==> config.mk <==
export PLATFORM = asap7
export DESIGN_NAME = uart_tx_sched
export DESIGN_NICKNAME = d
export VERILOG_FILES = /design/src/rtl/uart_sched_pkg.sv /design/src/rtl/uart_tx_sched.sv
export SDC_FILE = /design/constraint.sdc
export NUM_CORES = 1
export LEC_CHECK = 0
export BUFFER_PORTS_ARGS = -buffer_cell BUFx2_ASAP7_75t_R
export CELL_PAD_IN_SITES_DETAIL_PLACEMENT = 0
export CELL_PAD_IN_SITES_GLOBAL_PLACEMENT = 1
export CORE_ASPECT_RATIO = 1.75
export CORE_MARGIN = 2
export CORE_UTILIZATION = 42
export CORNER = BC
export CTS_BUF_LIST = BUFx8_ASAP7_75t_R
export DETAILED_ROUTE_END_ITERATION = 16
export PLACE_DENSITY = 0.77
export SKIP_LAST_GASP = 1
export SYNTH_ARGS = -nofsm -noshare
export SYNTH_HDL_FRONTEND = slang
export SYNTH_SLANG_ARGS = --single-unit
==> constraint.sdc <==
# times in ps, capacitances in fF
create_clock -name clk -period 190 [get_ports clk]
set_clock_uncertainty 20 [all_clocks]
set_input_delay 19 -clock clk [delete_from_list [all_inputs] [get_ports clk]]
set_output_delay 19 -clock clk [all_outputs]
set_load 0.5 [all_outputs]
==> src/rtl/uart_sched_pkg.sv <==
// Shared definitions for the UART frame scheduler: FSM state codes, grant encoding
// and default header bytes.
package uart_sched_pkg;

    localparam int unsigned BYTE_W  = 8;
    localparam int unsigned STATE_W = 2;

    localparam logic [STATE_W-1:0] ST_IDLE = 2'd0;
    localparam logic [STATE_W-1:0] ST_WAIT = 2'd1;
    localparam logic [STATE_W-1:0] ST_RD   = 2'd2;
    localparam logic [STATE_W-1:0] ST_LOAD = 2'd3;

    localparam logic GNT_DATA = 1'b0;
    localparam logic GNT_STAT = 1'b1;

    localparam logic [BYTE_W-1:0] HDR_DATA_DEF = 8'hA5;
    localparam logic [BYTE_W-1:0] HDR_STAT_DEF = 8'h5A;

endpackage

==> src/rtl/uart_tx_sched.sv <==
// Round-robin frame scheduler feeding one UART transmitter from a byte FIFO and a status source.
// Define UART_SCHED_CKSUM_EN to append an XOR checksum byte to every frame.
module uart_tx_sched
    import uart_sched_pkg::*;
#(
    parameter int unsigned        BURST_LEN = 16,
    parameter logic [BYTE_W-1:0]  HDR_DATA  = HDR_DATA_DEF,
    parameter logic [BYTE_W-1:0]  HDR_STAT  = HDR_STAT_DEF
) (
    input  logic              clk,
    input  logic              rst,
    input  logic              data_empty,
    output logic              data_rd_en,
    input  logic [BYTE_W-1:0] data_dout,
    input  logic              stat_valid,
    input  logic [BYTE_W-1:0] stat_data,
    output logic              stat_ready,
    output logic              tx_start,
    output logic [BYTE_W-1:0] tx_data,
    input  logic              tx_busy,
    output logic              sched_busy
);

    localparam logic [BYTE_W-1:0] BURST_MAX = BYTE_W'(BURST_LEN);

    logic [STATE_W-1:0] state_q, state_d;
    logic               last_grant_q, last_grant_d;
    logic               frame_stat_q, frame_stat_d;
    logic               stat_sent_q, stat_sent_d;
    logic               wait_first_q, wait_first_d;
    logic [BYTE_W-1:0]  cnt_q, cnt_d;
    logic [BYTE_W-1:0]  stat_byte_q, stat_byte_d;

    logic               data_rd_en_d;
    logic               stat_ready_d;
    logic               tx_start_d;
    logic [BYTE_W-1:0]  tx_data_d;
    logic               sched_busy_d;
    logic               grant_stat;

`ifdef UART_SCHED_CKSUM_EN
    logic [BYTE_W-1:0]  cks_q, cks_d;
    logic               cks_sent_q, cks_sent_d;

    always_ff @(posedge clk or posedge rst) begin
        if (rst) begin
            cks_q      <= '0;
            cks_sent_q <= 1'b0;
        end else begin
            cks_q      <= cks_d;
            cks_sent_q <= cks_sent_d;
        end
    end
`endif

    // State, bookkeeping and registered outputs
    always_ff @(posedge clk or posedge rst) begin
        if (rst) begin
            state_q      <= ST_IDLE;
            last_grant_q <= GNT_STAT;
            frame_stat_q <= 1'b0;
            stat_sent_q  <= 1'b0;
            wait_first_q <= 1'b0;
            cnt_q        <= '0;
            stat_byte_q  <= '0;
            data_rd_en   <= 1'b0;
            stat_ready   <= 1'b0;
            tx_start     <= 1'b0;
            tx_data      <= '0;
            sched_busy   <= 1'b0;
        end else begin
            state_q      <= state_d;
            last_grant_q <= last_grant_d;
            frame_stat_q <= frame_stat_d;
            stat_sent_q  <= stat_sent_d;
            wait_first_q <= wait_first_d;
            cnt_q        <= cnt_d;
            stat_byte_q  <= stat_byte_d;
            data_rd_en   <= data_rd_en_d;
            stat_ready   <= stat_ready_d;
            tx_start     <= tx_start_d;
            tx_data      <= tx_data_d;
            sched_busy   <= sched_busy_d;
        end
    end

    // Status wins only when it is the sole requester or data was granted last
    assign grant_stat = stat_valid && (data_empty || (last_grant_q == GNT_DATA));

    always_comb begin
        state_d      = state_q;
        last_grant_d = last_grant_q;
        frame_stat_d = frame_stat_q;
        stat_sent_d  = stat_sent_q;
        wait_first_d = wait_first_q;
        cnt_d        = cnt_q;
        stat_byte_d  = stat_byte_q;
        data_rd_en_d = 1'b0;
        stat_ready_d = 1'b0;
        tx_start_d   = 1'b0;
        tx_data_d    = tx_data;
`ifdef UART_SCHED_CKSUM_EN
        cks_d        = cks_q;
        cks_sent_d   = cks_sent_q;
`endif

        case (state_q)
            ST_IDLE: begin
                if (!data_empty || stat_valid) begin
                    tx_start_d   = 1'b1;
                    wait_first_d = 1'b1;
                    stat_sent_d  = 1'b0;
                    state_d      = ST_WAIT;
`ifdef UART_SCHED_CKSUM_EN
                    cks_sent_d   = 1'b0;
`endif
                    if (grant_stat) begin
                        stat_ready_d = 1'b1;
                        stat_byte_d  = stat_data;
                        tx_data_d    = HDR_STAT;
                        last_grant_d = GNT_STAT;
                        frame_stat_d = 1'b1;
`ifdef UART_SCHED_CKSUM_EN
                        cks_d        = HDR_STAT;
`endif
                    end else begin
                        tx_data_d    = HDR_DATA;
                        cnt_d        = '0;
                        last_grant_d = GNT_DATA;
                        frame_stat_d = 1'b0;
`ifdef UART_SCHED_CKSUM_EN
                        cks_d        = HDR_DATA;
`endif
                    end
                end
            end

            // The UART raises busy only in the cycle after tx_start, so the first WAIT cycle is skipped
            ST_WAIT: begin
                wait_first_d = 1'b0;
                if (!wait_first_q && !tx_busy) begin
                    if (!frame_stat_q && (cnt_q < BURST_MAX) && !data_empty) begin
                        data_rd_en_d = 1'b1;
                        state_d      = ST_RD;
                    end else if (frame_stat_q && !stat_sent_q) begin
                        tx_start_d   = 1'b1;
                        tx_data_d    = stat_byte_q;
                        stat_sent_d  = 1'b1;
                        wait_first_d = 1'b1;
`ifdef UART_SCHED_CKSUM_EN
                        cks_d        = cks_q ^ stat_byte_q;
`endif
                    end else begin
`ifdef UART_SCHED_CKSUM_EN
                        if (!cks_sent_q) begin
                            tx_start_d   = 1'b1;
                            tx_data_d    = cks_q;
                            cks_sent_d   = 1'b1;
                            wait_first_d = 1'b1;
                        end else begin
                            state_d      = ST_IDLE;
                        end
`else
                        state_d = ST_IDLE;
`endif
                    end
                end
            end

            ST_RD: begin
                state_d = ST_LOAD;
            end

            ST_LOAD: begin
                tx_data_d    = data_dout;
                tx_start_d   = 1'b1;
                cnt_d        = cnt_q + 8'd1;
                wait_first_d = 1'b1;
                state_d      = ST_WAIT;
`ifdef UART_SCHED_CKSUM_EN
                cks_d        = cks_q ^ data_dout;
`endif
            end

            default: begin
                state_d = ST_IDLE;
            end
        endcase

        sched_busy_d = (state_d != ST_IDLE);
    end

endmodule
==> results_dict.tcl, run 1 <==
set metrics [dict create \
    drt_wl_total_um 524 \
    io_buffers 32 \
    setup-violations-final 11 \
    grt_max_degree 35 \
    ys_top_cells_by_area "DFFASRHQNx1 52%, OA21x2 7.4%, NAND2x1 6.0%, INVx1 4.9%, AOI21x1 4.2%" \
    grtUsageTotal 0.0488 \
    max_freq_mhz 5000 \
    slowest_stage "DFFASRHQNx1" \
    postRouteAntennaNets 0 \
    die_h_um 14.2 \
    crit_path_max_incr_delay_ps 58 \
    vias_per_cell 5.17 \
    peakVddDrop_v 0.0171 \
    layout_setup_ws_ps -10.2 \
    area_growth_pct 50.7 \
    utilization 0.655 \
    layout.nets 324 \
    cp.depth 5 \
    syn_area_per_cell_um2 0.145 \
    status "complete, but fails checks" \
    worst_slew_pin_slew_ps 57.1 \
    finalNonFillerCells 378 \
    postSynth.topFlopCell "DFFASRHQNx1" \
    required_ps 192 \
    synthDistinctLibCells 25 \
    via_count 1954 \
    initial_core_util 0.435 \
    place_congestion 0.507 \
    path_clk_slew_ps 11 \
    reg2reg_from "state_q[0]$_DFF_PP0_" \
    cp_max_fo 5 \
    fin_crit_sh 1.05 \
    synth_area_leader_cell "DFFASRHQNx1" \
    worstRegToRegCells 5 \
    slew_violations 0 \
    dp_cells 330 \
    drtIter0Drc 19 \
    rows 37 \
    cp-end-kind "register" \
    clock-root-buffer "BUFx8" \
    cp.arrival_ps 203 \
    crit_top_cell "OR2x2" \
    fill_cells 352 \
    start_kind "register" \
    hold_class "input pin to register" \
    htreeDepth 2 \
    power.density_nw_per_um2 38700 \
    clkLatencyLatePin_ps 36 \
    synthArstFlopShare 1.00 \
    hold_viol 0 \
    worstPathCellList "OR2x2 -> OR3x2 -> OR2x2 -> XOR2x2 -> AND2x2" \
    grt-ovfl-total 0 \
    clockBufferDepth 2 \
    crit_buf_inv 0 \
    clock_sinks 34 \
    worst_r2r_endpoint "cnt_q[6]$_DFFE_PP0P_" \
    holdWs_ps 1.65 \
    dieArea_um2 139 \
    yosysWarningCount 1 \
    numCtsBuffers 5 \
    synth_most_common_cell "DFFASRHQNx1" \
    crit_family "simple AND/OR/NAND/NOR gates" \
    rrSetupSlack_ps -10 \
    startpoint "state_q[0]$_DFF_PP0_" \
    endpoint "cnt_q[6]$_DFFE_PP0P_" \
    drive_gt1_frac 0.503 \
    grt_pass1_vias 1884 \
    synth_top_area_share 0.518 \
    drc 0 \
    synthCells 171 \
    cap_violations 0 \
    slew_headroom 0.822 \
    wire_per_inst_um 1.39 \
    fin_total_pwr_mw 1.45 \
    fin_crit_ps 200 \
    die_w_um 9.82 \
    leakagePower_nw 20.8 \
    dp_hpwl_um 394 \
    cts_tree "built" \
    dr.pass1.iters 2 \
    grt_first_pass_wirelength_um 874 \
    diodes 0 \
    worst-setup-path-type "register to register" \
    finalSetupTns_ps -65.8 \
    failed_checks "setup timing" \
    yosys_register_bits 34 \
    core_area_um2 57.2 \
    io_pins 33 \
    netlist_top_cells_count "34 x DFFASRHQNx1, 28 x INVx1, 18 x OA21x2" \
    rsz0062_at_grt "yes" \
    yosysSeqAreaShare 0.518 \
    syn_area_um2 24.9 \
]
-- what timing repair did --
| action | CTS | global route |
|---|---|---|
| setup buffers | 2 | 5 |
| gates resized for setup | 3 | 5 |
| endpoints found under the hold margin | 48 | 0 |
| setup endpoints to repair | 11 | 25 |
| cloned | 0 | 1 |
| hold buffers | 32 | 0 |
| pin swaps | 10 | 0 |
-- kinds of logic after synthesis --
kind of cell / Yosys count / synth area share
compound gates: 55 / 0.237
flops: 34 / 0.518
xor+xnor: 1 / 0.00645
other cells: 1 / 0.00176
buf+inv: 34 / 0.0704
simple gates: 46 / 0.166
-- flip-flops by register name, summed over array words and instances (netlist names) --
name / count
cnt_q: 8
stat_byte_q: 8
tx_data: 8
state_q: 2
data_rd_en: 1
frame_stat_q: 1
last_grant_q: 1
sched_busy: 1
stat_ready: 1
stat_sent_q: 1
tx_start: 1
wait_first_q: 1
-- per-stage QoR --
| stage | cell area (um^2) | setup slack (ps) |
|---|---|---|
| 6_report | 37.5 | -10.2 |
| 5_1_grt | 37.5 | -14.0 |
| 4_1_cts | 36.6 | -9.33 |
| 3_5_place_dp | 32.9 | -9.51 |
| 3_3_place_gp | 32.9 | -6.55 |
| 2_1_floorplan | 26.4 | -16.6 |
-- per-layer routing --
layer / track usage / routed length, um / vias up
M7: 0 / 0 / -
M6: 0 / 0 / 0
M5: 0.0230 / 24 / 0
M4: 0.0236 / 42 / 24
M3: 0.109 / 293 / 81
M2: 0.0813 / 164 / 1053
M1: - / - / 796
-- worst min path at each step --
stage / from / endpoint / slack (ps) / cells past startpoint
after floorplan: stat_data[2] / stat_byte_q[2]$_DFFE_PP0P_ / 0.5 / 2
after global placement: stat_data[5] / stat_byte_q[5]$_DFFE_PP0P_ / 13 / 3
after detailed placement: stat_data[2] / stat_byte_q[2]$_DFFE_PP0P_ / 14 / 3
after CTS: stat_data[1] / stat_byte_q[1]$_DFFE_PP0P_ / 0.6 / 4
after global routing: stat_data[0] / stat_byte_q[0]$_DFFE_PP0P_ / 1 / 4
final: stat_data[0] / stat_byte_q[0]$_DFFE_PP0P_ / 2 / 4
-- power breakdown --
group	internal, mW	switching, mW
Clock	0.145	0.0927
Sequential	0.402	0.0759
Combinational	0.418	0.316
Total	0.965	0.485
-- layout make-up --
cell class	instances	area [um^2]	area share
sequential	34	12.9	0.344
multi-input combinational	102	10.6	0.282
timing repair buffer	97	7.90	0.211
tap	74	2.16	0.0576
tie	34	1.49	0.0397
inverter	29	1.33	0.0354
clock buffer	6	1.05	0.0280
clock inverter	2	0.102	0.00272
-- worst reg2reg max path, stage by stage, from the launching register on --
cell and delay [ps]:
DFFASRHQNx1 58, OR2x2 25, OR3x2 26, OR2x2 20
XOR2x2 24, AND2x2 14
-- cells in the final DEF, fill, tap and decap left out, drive strengths merged --
| cell | count |
|---|---|
| AND2 | 6 |
| AND3 | 2 |
| AND4 | 3 |
| AO21 | 12 |
| AO221 | 2 |
| AO32 | 3 |
| AOI21 | 9 |
| BUF | 103 |
| DFFASRHQN | 34 |
| INV | 31 |
| NAND2 | 17 |
| NOR2 | 7 |
| OA21 | 18 |
| OA211 | 8 |
| OAI21 | 3 |
| OR2 | 6 |
| OR3 | 2 |
| OR4 | 3 |
| TIEHI | 34 |
| XOR2 | 1 |
Power figures use the tool's default switching activity.
==> run 2, diff against run 1 <==
--- a/config.mk
+++ b/config.mk
@@ -6,7 +6,7 @@
 export NUM_CORES = 1
 export LEC_CHECK = 0
 export BUFFER_PORTS_ARGS = -buffer_cell BUFx2_ASAP7_75t_R
-export CELL_PAD_IN_SITES_DETAIL_PLACEMENT = 0
+export CELL_PAD_IN_SITES_DETAIL_PLACEMENT = 1
 export CELL_PAD_IN_SITES_GLOBAL_PLACEMENT = 1
 export CORE_ASPECT_RATIO = 1.75
 export CORE_MARGIN = 2
==> results_dict.tcl, run 2 (synthesis gave the netlist of run 1 again) <==
set metrics [dict create \
    start_kind "register" \
    worstRegToRegCells 7 \
    pre_cts_ws_ps -8.87 \
    wl_m4_um 57 \
    htreeDepth 2 \
    slew_headroom 0.824 \
    core_area_um2 57.2 \
    die_h_um 14.2 \
    crit_top_cell "BUFx3" \
    dr.pass1.iters 2 \
    grt-ovfl-total 0 \
    hold_end "stat_byte_q[4]$_DFFE_PP0P_" \
    rrSetupSlack_ps -9 \
    postRouteAntennaNets 0 \
    required_ps 202 \
    whs_path_depth 4 \
    power.density_nw_per_um2 39700 \
    grt_pass1_vias 2081 \
    slowest_stage "DFFASRHQNx1" \
    rsz0062_at_grt "yes" \
    place_congestion 0.507 \
    final_common_cell "BUFx2" \
    cts_tree "built" \
    finalSetupTns_ps -97.5 \
    cap_violations 0 \
    drc 0 \
    hold_class "input pin to register" \
    grt_max_degree 35 \
    fin_crit_ps 199 \
    drtIter0Drc 19 \
    die_w_um 9.82 \
    clockBufferDepth 2 \
    wire_per_inst_um 1.85 \
    clkLatencyLatePin_ps 36 \
    failed_checks "setup timing" \
    io_pins 33 \
    drt_wl_total_um 700 \
    via_count 2098 \
    fin_total_pwr_mw 1.48 \
    status "complete, but fails checks" \
    layout.nets 324 \
    cp_max_fo 4 \
    leakagePower_nw 20.7 \
    slew_violations 0 \
    dp_hpwl_um 434 \
    numCtsBuffers 5 \
    dp_cells 330 \
    fin_crit_sh 1.05 \
    layout_common_cells "61 x BUFx2, 34 x DFFASRHQNx1, 34 x TIEHIx1" \
    path_clk_slew_ps 11 \
    diodes 0 \
    area_growth_pct 50.3 \
    rows 37 \
    crit_path_max_incr_delay_ps 54 \
    setup-violations-final 20 \
    drive_gt1_frac 0.503 \
    clock-root-buffer "BUFx8" \
    cp.arrival_ps 211 \
    finalNonFillerCells 378 \
    vias_per_cell 5.55 \
    cp-end-kind "register" \
    max_freq_mhz 5030 \
    peakVddDrop_v 0.0142 \
    worstPathCellList "BUFx3 -> INVx2 -> BUFx3 -> OR4x1 -> AO21x1 -> OA21x2 -> OR2x2" \
    clock_sinks 34 \
    dieArea_um2 139 \
    reg_top3 "cnt_q: 8 flops, stat_byte_q: 8 flops, tx_data: 8 flops" \
    worst-setup-path-type "register to register" \
    route.m3.wl_um 404 \
    holdWs_ps 1.97 \
    io_buffers 32 \
    holdCritStartpoint "stat_data[4]" \
    worst_r2r_endpoint "sched_busy$_DFF_PP0_" \
    worst_slew_pin_slew_ps 56.4 \
    wl_m2_um 212 \
    hold_viol 0 \
    crit_family "flip-flops" \
    reg2reg_from "state_q[1]$_DFF_PP0_" \
    layout_setup_ws_ps -8.82 \
    crit_buf_inv 3 \
    initial_core_util 0.435 \
    grtUsageTotal 0.0578 \
    grt_first_pass_wirelength_um 1010 \
]
run 2: per-layer routing:
| layer | track usage | part of all wire | vias up |
|---|---|---|---|
| M6 | 0 | 0 | 0 |
| M3 | 0.136 | 0.58 | 101 |
| M5 | 0.0254 | 0.037 | 0 |
| M4 | 0.0282 | 0.081 | 26 |
| M7 | 0 | 0 | - |
| M2 | 0.0898 | 0.30 | 1175 |
| M1 | - | - | 796 |
run 2: area by class of cell:
| cell class | instances | area [um^2] |
|---|---|---|
| fillers | 465 | 19.8 |
| inverters | 29 | 1.34 |
| multi-input cells | 102 | 10.4 |
| clock inverters | 2 | 0.102 |
| repair buffers | 97 | 7.92 |
| clock buffers | 6 | 1.05 |
| well taps | 74 | 2.16 |
| flip-flops and latches | 34 | 12.9 |
| tie cells | 34 | 1.49 |
run 2: worst register-to-register path: cells and delay by family (launching register included):
kind | cells | stage delay, ps
AOI/OAI and AO/OA | 2 | 33
buffers and inverters | 3 | 46
DFF | 1 | 54
and+or+nand+nor | 2 | 42
run 2: worst max-delay path by stage:
stage / end / startpoint / depth (start not counted)
finish: sched_busy$_DFF_PP0_ / state_q[1]$_DFF_PP0_ / 7
global route: tx_data[2]$_DFFE_PP0P_ / state_q[0]$_DFF_PP0_ / 7
CTS: tx_data[2]$_DFFE_PP0P_ / state_q[1]$_DFF_PP0_ / 6
detailed placement: tx_data[2]$_DFFE_PP0P_ / state_q[0]$_DFF_PP0_ / 6
global placement: tx_data[2]$_DFFE_PP0P_ / state_q[0]$_DFF_PP0_ / 6
floorplan: cnt_q[6]$_DFFE_PP0P_ / cnt_q[2]$_DFFE_PP0P_ / 5
run 2: timing repair:
action,4_1_cts,5_1_grt
resized for setup,3,5
pin swaps,9,2
setup endpoints to repair,11,26
setup buffers,8,3
hold endpoints to repair,46,0
gates cloned,1,1
hold buffers,28,0
run 2: where the power goes:
group / leakage, nW / internal [mW] / switching (mW)
sequential: 3.92 / 0.402 / 0.0726
clock: 0.962 / 0.145 / 0.0985
combinational: 15.8 / 0.421 / 0.344
total: 20.7 / 0.969 / 0.515
run 2: per-stage QoR:
stage	area, um^2	utilization
final	37.4	0.653
after global routing	37.4	0.653
after CTS	36.9	0.646
after detailed placement	32.9	0.575
after global placement	32.9	0.575
after floorplan	26.4	-
==> run 3, diff against run 2 <==
--- a/config.mk
+++ b/config.mk
@@ -10,11 +10,11 @@
 export CELL_PAD_IN_SITES_GLOBAL_PLACEMENT = 1
 export CORE_ASPECT_RATIO = 1.75
 export CORE_MARGIN = 2
-export CORE_UTILIZATION = 42
+export CORE_UTILIZATION = 25
 export CORNER = BC
 export CTS_BUF_LIST = BUFx8_ASAP7_75t_R
 export DETAILED_ROUTE_END_ITERATION = 16
-export PLACE_DENSITY = 0.77
+export PLACE_DENSITY = 0.51
 export SKIP_LAST_GASP = 1
 export SYNTH_ARGS = -nofsm -noshare
 export SYNTH_HDL_FRONTEND = slang
==> results_dict.tcl, run 3 (synthesis gave the netlist of run 1 again) <==
set metrics [dict create \
    dieArea_um2 198 \
    cp.arrival_ps 199 \
    grtUsageTotal 0.0367 \
    slew_headroom 0.759 \
    postRouteAntennaNets 0 \
    rows 48 \
    setup-violations-final 10 \
    clock-root-buffer "BUFx8" \
    layout.nets 324 \
    htreeDepth 2 \
    grt_first_pass_wirelength_um 931 \
    path_clk_slew_ps 12 \
    worst_slew_pin_slew_ps 77.0 \
    grt_pass1_vias 1966 \
    cts_tree "built" \
    worst_r2r_endpoint "cnt_q[6]$_DFFE_PP0P_" \
    fin_crit_ps 195 \
    drc 0 \
    worstRegToRegCells 5 \
    failed_checks "hold timing, setup timing" \
    place_congestion 0.528 \
    status "complete, but fails checks" \
    clock_sinks 34 \
    drive_gt1_frac 0.503 \
    die_w_um 11.5 \
    placed_area_um2 33.6 \
    io_pins 33 \
    grt_max_degree 35 \
    diodes 0 \
    dr.pass1.iters 2 \
    area_growth_pct 52.8 \
    rsz0062_at_grt "yes" \
    grt-ovfl-total 0 \
    finalNonFillerCells 400 \
    required_ps 193 \
    hold_viol 1 \
    clockBufferDepth 2 \
    start_kind "register" \
    clkLatencyLatePin_ps 36 \
    cap_violations 0 \
    fin_crit_sh 1.03 \
    slew_violations 0 \
    layout_setup_ws_ps -5.21 \
    worst-setup-path-type "register to register" \
    wire_per_inst_um 1.40 \
    reg2reg_from "state_q[1]$_DFF_PP0_" \
    core_area_um2 96.6 \
    layout_common_cells "64 x BUFx2, 34 x DFFASRHQNx1, 34 x TIEHIx1" \
    die_h_um 17.2 \
    hold_class "input pin to async pin" \
    io_buffers 32 \
    cp_max_fo 4 \
    fin_area_um2 38.0 \
    drtIter0Drc 24 \
    drt_wl_total_um 561 \
    holdWs_ps -0.233 \
    dp_cells 354 \
    initial_core_util 0.257 \
    numCtsBuffers 5 \
    power.density_nw_per_um2 38400 \
    rrSetupSlack_ps -5 \
    peakVddDrop_v 0.00599 \
    via_count 1887 \
    max_freq_mhz 5120 \
    dp_hpwl_um 444 \
    fill_cells 624 \
    final_common_cell "BUFx2" \
    vias_per_cell 4.72 \
    reg_top3 "cnt_q: 8 flops, stat_byte_q: 8 flops, tx_data: 8 flops" \
    cp-end-kind "register" \
    leakagePower_nw 20.4 \
]
[run 3: cell count changes in the layout (fill, tap and decap cells not counted)]
cell and delta:
BUFx3 -3, BUFx2 +3, BUFx6f +1, BUFx4f -1
[run 3: what timing repair did]
item / 4_1_cts / 5_1_grt
setup buffers: 4 / 2
endpoints found under the setup margin: 11 / 16
pin swaps: 10 / 4
hold buffers: 31 / 0
resized for setup: 6 / 2
cloned: 1 / 0
hold endpoints to repair: 44 / 0
[run 3: critical path, stage by stage, from the launching register on]
cell         delay, ps
DFFASRHQNx1         55
OR2x2               25
OR3x2               26
OR2x2               19
XOR2x2              24
AND2x2              14
[run 3: metrics by stage]
step                      setup slack, ps  hold WS (ps)  power (mW)   util  setup TNS, ps
after global placement              -4.39          13.2        1.17  0.348          -36.6
after floorplan                     -16.6         0.490       0.961      -          -47.4
after detailed placement            -5.41          13.4        1.17  0.348          -41.8
after CTS                           -6.79        0.0599        1.46  0.391          -38.2
after global routing                -9.47          1.34        1.52  0.393          -85.5
final                               -5.21        -0.233        1.46  0.393          -29.0
[run 3: final cells by class]
class | count | area (um^2) | share of cell area
clock buffer | 6 | 1.05 | 0.0276
clock inverter | 2 | 0.102 | 0.00269
inverter | 29 | 1.34 | 0.0353
multi-input combinational | 102 | 10.4 | 0.274
sequential | 34 | 12.9 | 0.339
tap | 96 | 2.80 | 0.0737
tie | 34 | 1.49 | 0.0392
timing repair buffer | 97 | 7.90 | 0.208
[run 3: per-layer routing]
layer / global-route usage / up-vias / routed length [um]
M6: 0 / 0 / 0
M7: 0 / - / 0
M5: 0.0189 / 0 / 29
M1: - / 796 / -
M3: 0.0857 / 50 / 315
M2: 0.0586 / 1018 / 183
M4: 0.0136 / 23 / 32
[run 3: power breakdown]
part | internal, mW | switching [mW] | leakage, nW
sequential | 0.402 | 0.0691 | 3.92
clock | 0.145 | 0.0930 | 0.962
combinational | 0.423 | 0.325 | 15.6
[run 3: how the worst max path moves through the flow]
stage / startpoint / end / slack [ps] / cells past startpoint
after floorplan: cnt_q[2]$_DFFE_PP0P_ / cnt_q[6]$_DFFE_PP0P_ / -17 / 5
after global placement: state_q[0]$_DFF_PP0_ / cnt_q[6]$_DFFE_PP0P_ / -4 / 6
after detailed placement: state_q[1]$_DFF_PP0_ / tx_data[3]$_DFFE_PP0P_ / -5 / 6
after CTS: state_q[1]$_DFF_PP0_ / cnt_q[6]$_DFFE_PP0P_ / -7 / 5
after global routing: state_q[1]$_DFF_PP0_ / cnt_q[6]$_DFFE_PP0P_ / -9 / 5
final: state_q[1]$_DFF_PP0_ / cnt_q[6]$_DFFE_PP0P_ / -5 / 5
